===== src/rtl/lte_ul_pwr_pkg.sv =====
// Shared types and widths for the uplink per-antenna power meter.
package lte_ul_pwr_pkg;

  localparam int IQ_W       = 15;
  localparam int PWR_W      = 2 * IQ_W;
  localparam int PIPE_DEPTH = 4;

  // IDLE wait start | ARM wait frame head | ACCUM sum | DRAIN flush pipe | DUMP emit beats
  typedef enum logic [2:0] {
    IDLE  = 3'd0,
    ARM   = 3'd1,
    ACCUM = 3'd2,
    DRAIN = 3'd3,
    DUMP  = 3'd4
  } state_e;

endpackage


===== src/rtl/lte_ul_pwr_sq.sv =====
// Three-stage power pipeline: register I/Q, square each, sum to I^2+Q^2.
// A slot tag rides alongside so the accumulator knows which antenna to update.
module lte_ul_pwr_sq
  import lte_ul_pwr_pkg::*;
#(
  parameter int TAG_W = 3
) (
  input  logic             clk_245,
  input  logic             syn_rst,
  input  logic             flush_i,
  input  logic             valid_i,
  input  logic [TAG_W-1:0] tag_i,
  input  logic [PWR_W-1:0] data_i,
  output logic             valid_o,
  output logic [TAG_W-1:0] tag_o,
  output logic [PWR_W-1:0] sum_o
);

  logic signed [IQ_W-1:0]  i_q, q_q;
  logic signed [PWR_W-1:0] i_ext, q_ext;
  logic [PWR_W-1:0]        isq_d, qsq_d, isq_q, qsq_q, sum_q;
  logic [2:0]              vld_q;
  logic [TAG_W-1:0]        tag1_q, tag2_q, tag3_q;

  always_comb begin
    i_ext = {{IQ_W{i_q[IQ_W-1]}}, i_q};
    q_ext = {{IQ_W{q_q[IQ_W-1]}}, q_q};
    isq_d = $unsigned(i_ext * i_ext);
    qsq_d = $unsigned(q_ext * q_ext);
  end

  // A flush kills samples already past the input register; the new one still enters.
  always_ff @(posedge clk_245) begin
    if (syn_rst) begin
      vld_q  <= '0;
      i_q    <= '0;
      q_q    <= '0;
      isq_q  <= '0;
      qsq_q  <= '0;
      sum_q  <= '0;
      tag1_q <= '0;
      tag2_q <= '0;
      tag3_q <= '0;
    end else begin
      vld_q  <= {vld_q[1] & ~flush_i, vld_q[0] & ~flush_i, valid_i};
      i_q    <= data_i[PWR_W-1:IQ_W];
      q_q    <= data_i[IQ_W-1:0];
      isq_q  <= isq_d;
      qsq_q  <= qsq_d;
      sum_q  <= isq_q + qsq_q;
      tag1_q <= tag_i;
      tag2_q <= tag1_q;
      tag3_q <= tag2_q;
    end
  end

  assign valid_o = vld_q[2];
  assign tag_o   = tag3_q;
  assign sum_o   = sum_q;

endmodule


===== src/rtl/lte_ul_ant_pwr_meas.sv =====
// Per-antenna uplink power meter: averages I^2+Q^2 over a TDM antenna stream
// and streams one mean-power beat per antenna through a valid/ready port.
module lte_ul_ant_pwr_meas
  import lte_ul_pwr_pkg::*;
#(
  parameter int XNUM     = 8,
  parameter int WIN_LOG2 = 10
) (
  input  logic             clk_245,
  input  logic             syn_rst,
  input  logic [PWR_W-1:0] i_data,
  input  logic             i_data_valid,
  input  logic             i_fram_hd,
  input  logic             i_ant8_sel,
  input  logic             i_meas_start,
  input  logic             i_pwr_ready,
  output logic             o_pwr_valid,
  output logic [2:0]       o_pwr_ant,
  output logic [PWR_W-1:0] o_pwr,
  output logic             o_busy,
  output logic             o_sync_err
);

  localparam int ACC_W = PWR_W + WIN_LOG2;
  localparam int CNT_W = WIN_LOG2 + 1;
  localparam logic [CNT_W-1:0] CNT_LAST   = CNT_W'((1 << WIN_LOG2) - 1);
  localparam logic [1:0]       DRAIN_LAST = 2'(PIPE_DEPTH - 1);

  state_e           state_q, state_d;
  logic [2:0]       slot_q, dump_q, in_slot, nant_m1, sq_tag;
  logic [1:0]       drain_q;
  logic             ant8_q, sync_err_q;
  logic [CNT_W-1:0] cnt_q [XNUM];
  logic [ACC_W-1:0] acc_q [XNUM];
  logic             start, take_first, in_accum, resync, accept;
  logic             win_clear, win_done, dump_last, sq_valid;
  logic [PWR_W-1:0] sq_sum;

  assign nant_m1 = ant8_q ? 3'd7 : 3'd3;

  always_comb begin
    start      = (state_q == IDLE) && i_meas_start;
    take_first = (state_q == ARM) && i_data_valid && i_fram_hd;
    in_accum   = (state_q == ACCUM) && i_data_valid;
    resync     = in_accum && i_fram_hd && (slot_q != 3'd0);
    accept     = take_first || in_accum;
    in_slot    = resync ? 3'd0 : slot_q;
    win_clear  = start || resync;
    win_done   = in_accum && !resync && (slot_q == nant_m1) && (cnt_q[slot_q] == CNT_LAST);
    dump_last  = (state_q == DUMP) && i_pwr_ready && (dump_q == nant_m1);
  end

  always_ff @(posedge clk_245) begin
    if (syn_rst) state_q <= IDLE;
    else         state_q <= state_d;
  end

  always_comb begin
    state_d = state_q;
    case (state_q)
      IDLE:    if (i_meas_start)   state_d = ARM;
      ARM:     if (take_first)     state_d = ACCUM;
      ACCUM:   if (win_done)       state_d = DRAIN;
      DRAIN:   if (drain_q == '0)  state_d = DUMP;
      DUMP:    if (dump_last)      state_d = IDLE;
      default:                     state_d = IDLE;
    endcase
  end

  always_ff @(posedge clk_245) begin
    if (syn_rst) begin
      slot_q     <= '0;
      dump_q     <= '0;
      drain_q    <= '0;
      ant8_q     <= 1'b0;
      sync_err_q <= 1'b0;
    end else begin
      if (start)       slot_q <= '0;
      else if (accept) slot_q <= (in_slot == nant_m1) ? 3'd0 : in_slot + 3'd1;
      if (start)       sync_err_q <= 1'b0;
      else if (resync) sync_err_q <= 1'b1;
      if (take_first)  ant8_q <= i_ant8_sel;
      if (win_done)                                drain_q <= DRAIN_LAST;
      else if (state_q == DRAIN && drain_q != '0)  drain_q <= drain_q - 2'd1;
      if (state_q != DUMP)                         dump_q <= '0;
      else if (i_pwr_ready && !dump_last)          dump_q <= dump_q + 3'd1;
    end
  end

  // A frame-head resync restarts the window with the current sample already counted as slot 0.
  always_ff @(posedge clk_245) begin
    if (syn_rst || win_clear) begin
      for (int k = 0; k < XNUM; k++) begin
        acc_q[k] <= '0;
        cnt_q[k] <= '0;
      end
      if (!syn_rst && resync) cnt_q[0] <= CNT_W'(1);
    end else begin
      if (sq_valid) acc_q[sq_tag] <= acc_q[sq_tag] + ACC_W'(sq_sum);
      if (accept)   cnt_q[in_slot] <= cnt_q[in_slot] + CNT_W'(1);
    end
  end

  lte_ul_pwr_sq #(.TAG_W(3)) u_sq (
    .clk_245 (clk_245),
    .syn_rst (syn_rst),
    .flush_i (resync),
    .valid_i (accept),
    .tag_i   (in_slot),
    .data_i  (i_data),
    .valid_o (sq_valid),
    .tag_o   (sq_tag),
    .sum_o   (sq_sum)
  );

  always_comb begin
    o_busy      = (state_q != IDLE);
    o_sync_err  = sync_err_q;
    o_pwr_valid = 1'b0;
    o_pwr_ant   = '0;
    o_pwr       = '0;
    if (state_q == DUMP) begin
      o_pwr_valid = 1'b1;
      o_pwr_ant   = dump_q;
      o_pwr       = acc_q[dump_q][ACC_W-1:WIN_LOG2];
    end
  end

endmodule


===== config.mk =====
export PLATFORM = ihp-sg13g2
export DESIGN_NAME = lte_ul_ant_pwr_meas
export DESIGN_NICKNAME = d
export VERILOG_FILES = /design/src/rtl/lte_ul_pwr_pkg.sv /design/src/rtl/lte_ul_pwr_sq.sv /design/src/rtl/lte_ul_ant_pwr_meas.sv
export SDC_FILE = /design/constraint.sdc
export NUM_CORES = 2
export LEC_CHECK = 0
export BUFFER_PORTS_ARGS = -buffer_cell sg13g2_buf_4
export CORE_MARGIN = 20
export CORE_UTILIZATION = 50
export CTS_CLUSTER_SIZE = 6
export DETAILED_ROUTE_END_ITERATION = 6
export PLACE_DENSITY = 0.71
export SLEW_MARGIN = 15
export SYNTH_ARGS = -nofsm -noshare
export SYNTH_HDL_FRONTEND = slang
export SYNTH_SLANG_ARGS = --single-unit

===== constraint.sdc =====
create_clock -name clk_245 -period 3.8 [get_ports clk_245]
set_clock_uncertainty 0.05 [all_clocks]
set_input_delay 0.19 -clock clk_245 [delete_from_list [all_inputs] [get_ports clk_245]]
set_output_delay 0.19 -clock clk_245 [all_outputs]
set_load 0.02 [all_outputs]

==> results.yml <==
clock_network:
  cts_root_buf: "buf_16"
  cts_tree: "built"
  insertion_delay_ns: 0.37
  numCtsBuffers: 110
  cts.sinks: 555
  ctsLongestPathBuffers: 3
  htree_levels: 4
  path_clk_slew_ns: 0.02
logic_synthesis:
  ys_warn_count: 1
  synth_area_per_cell_um2: 13.11
  netlist_instances: 7344
  ys_seq_elements: 555
  netlist_area_mm2: 0.09631
  seq_area_frac_synth_pct: 28.23
  synth_cell_type_count: 40
setup_path:
  start_kind: "register"
  crit_path_end_kind: "register"
  crit_arrival_ns: 3.84
  path_buf_inv: 3
  cp_slowest_cell: "dfrbpq_2"
  cp_max_fo: 5
  worstSetupPathType: "reg -> reg"
  crit_top_cell: "o21ai_1"
  crit_family: "compound AO/OA/AOI/OAI gates"
  timing.critical_path.slowest_cell_delay_ns: 0.23
  cp.required_ns: 3.98
die:
  core-area_mm2: 0.1907
  io_pins: 73
  start_util_pct: 50.50
  die_y_um: 478.9
  tap_cells: 0
  die-area_mm2: 0.2293
  num_rows: 115
  die_w_um: 478.9
sta:
  finalMaxSlewViolations: 0
  drv_fanout: 1
  min_period_ns: 3.665
  hold_viol: 0
  rsz0062_at_grt: "yes"
  relSlewSlack_pct: 66.31
  period_share_pct: 96.44
  fmax_mhz: 272.9
  setup_viol: 0
  tightest_slew_ns: 0.8448
  setup_tns_ns: 0
layout:
  fillCellCount: 10710
  multi_input_area_mm2: 0.06026
  drive_gt1_share_pct: 7.790
  syn_to_final_growth_pct: 14.78
  fin_util_pct: 57.97
  final_cell_count_no_fill: 8588
  ff_latch_area_mm2: 0.02724
  final_nets: 8623
  antenna_cells: 0
placed_design:
  gp_congestion: 0.5008
  place_inst: 8124
  numPortBuffers: 72
  dp_hpwl_um: 176700
power:
  power_density_mw_per_mm2: 178.0
  p_leak_nw: 5571
  ir_drop_v: 0.006347
global_route:
  grt_pass1_wl_um: 341600
  grt_max_degree: 17
  grt_pass1_vias: 51090
  grtUsageTotal_pct: 12.07
  antenna_found_initial: 1
  overflow: 0
hold_path:
  hold_path_class: "reg -> reg"
drt:
  wl_um: 225600
  drc: 0
  dr.pass1.iters: 5
  vias: 55330
  routed_via_density: 6.442
  drt_iter0_markers: 3865
  wl_per_cell_um: 26.27
  ant_nets: 0
run_status:
  status: "finished with violations"
  violations: "fanout limit"
job:
  maxCapViolations: 0
==> final timing paths <==
check	start	endpoint	slack [ns]	cells past startpoint
hold reg to reg	u_sq.vld_q[0]$_SDFF_PP0_	u_sq.vld_q[1]$_SDFF_PP0_	0.19	1
hold / removal	u_sq.vld_q[0]$_SDFF_PP0_	u_sq.vld_q[1]$_SDFF_PP0_	0.19	1
setup reg to reg	u_sq.i_q[4]$_SDFF_PP0_	u_sq.isq_q[27]$_SDFF_PP0_	0.14	25
setup / recovery	u_sq.i_q[4]$_SDFF_PP0_	u_sq.isq_q[27]$_SDFF_PP0_	0.14	25
==> cells in the mapped netlist, drive strengths merged <==
| cell type | count | share of area, % |
|---|---|---|
| buf | 913 | 8.9 |
| nand2 | 893 | 6.8 |
| o21ai | 868 | 8.2 |
| xnor2 | 562 | 8.5 |
| dfrbpq | 555 | 28 |
| nor2 | 514 | 3.9 |
| nand3 | 477 | 4.5 |
| a21oi | 449 | 4.3 |
| xor2 | 237 | 3.6 |
| a22oi | 230 | 2.6 |
| and2 | 176 | 1.7 |
| nand2b | 164 | 1.6 |
| inv | 159 | 0.91 |
| nor2b | 149 | 1.4 |
| a21o | 143 | 1.9 |
| nor3 | 139 | 1.3 |
| mux2 | 121 | 2.3 |
| nand4 | 115 | 1.3 |
| or2 | 106 | 1.0 |
| a221oi | 97 | 1.5 |
| mux4 | 79 | 3.1 |
| nor4 | 46 | 0.63 |
| and4 | 45 | 0.68 |
| and3 | 42 | 0.55 |
| nand3b | 33 | 0.44 |
| or3 | 23 | 0.30 |
| or4 | 8 | 0.12 |
| tiehi | 1 | 0.0075 |
==> cells in the final DEF (no fill, tap or decap), types with 14 or more instances in the layout <==
cell type,synthesis,routed
a22oi_1,230,230
buf_2,123,182
xor2_1,237,237
or3_1,23,23
mux2_1,121,117
o21ai_1,868,868
buf_1,664,1115
nand3b_1,33,33
nand2_1,885,839
nor2_2,2,18
inv_1,152,145
nand2_2,8,54
nand2b_1,162,160
dlygate4sd3_1,0,35
a21oi_1,445,415
a21o_1,143,140
nand4_1,115,115
dfrbpq_1,555,528
nor2_1,512,496
buf_16,9,113
xnor2_1,562,562
or2_1,106,105
buf_8,58,44
tiehi,1,555
and4_1,45,40
a21oi_2,4,34
nor3_1,134,124
and2_1,176,167
nor4_2,10,14
dfrbpq_2,0,27
nor4_1,36,32
buf_4,59,114
nor2b_1,146,137
a221oi_1,97,97
inv_2,7,14
mux4_1,79,79
nor3_2,5,15
and3_1,42,40
nand3_1,477,477
==> layer usage <==
layer	routed length [um]	share of wire, %	global-route usage, %
Metal5	85	0.038	0
Metal3	94080	42	18.40
Metal4	15740	7.0	0.4997
Metal2	115700	51	30.61
==> logic make-up after synthesis <==
family / Yosys count / synth area share, %
compound gates: 1787 / 18.37
other cells: 1 / 0.007536
xor+xnor: 799 / 12.04
simple gates: 2930 / 26.13
flops: 555 / 28.23
buf+inv: 1072 / 9.809
mux: 200 / 5.405
==> area by class of cell <==
cell class | instances | area share (%)
clock buffer | 114 | 4.658
tie | 555 | 3.644
multi-input combinational | 5716 | 54.51
timing repair buffer | 1489 | 11.75
sequential | 555 | 24.64
inverter | 159 | 0.8059
==> report_power, final <==
group / switching, mW / internal (mW)
Sequential: 0.199 / 8.28
Combinational: 2.81 / 1.99
Clock: 2.06 / 4.33
Total: 5.07 / 14.6
==> state kept, by name, summed over array words and instances (netlist names), 15 cells and up, named ones only <==
| register | count |
|---|---|
| u_sq.isq_q | 28 |
| u_sq.qsq_q | 28 |
| u_sq.q_q | 15 |
| u_sq.sum_o | 30 |
| u_sq.i_q | 15 |
| acc_q | 320 |
| cnt_q | 88 |
==> through the flow <==
stage	instance area, um2	worst slack [ns]	power [mW]	hold slack, ns
final	110500	0.1351	19.68	0.1935
after global routing	110500	-0.1321	20.44	0.08107
after CTS	106900	-0.02349	19.31	0.009092
after detailed placement	101100	-0.02225	12.90	0.2023
after global placement	101100	0.07632	12.80	0.1987
after floorplan	100300	0.3371	11.84	0.1940
==> timing repair <==
action,4_1_cts,5_1_grt
pin swaps,8,311
hold endpoints to repair,35,2
gates cloned,0,0
gates resized for setup,2,335
setup buffers,9,306
hold buffers,34,1
endpoints found under the setup margin,8,90
Note: power is estimated with default switching activity, not from simulation.
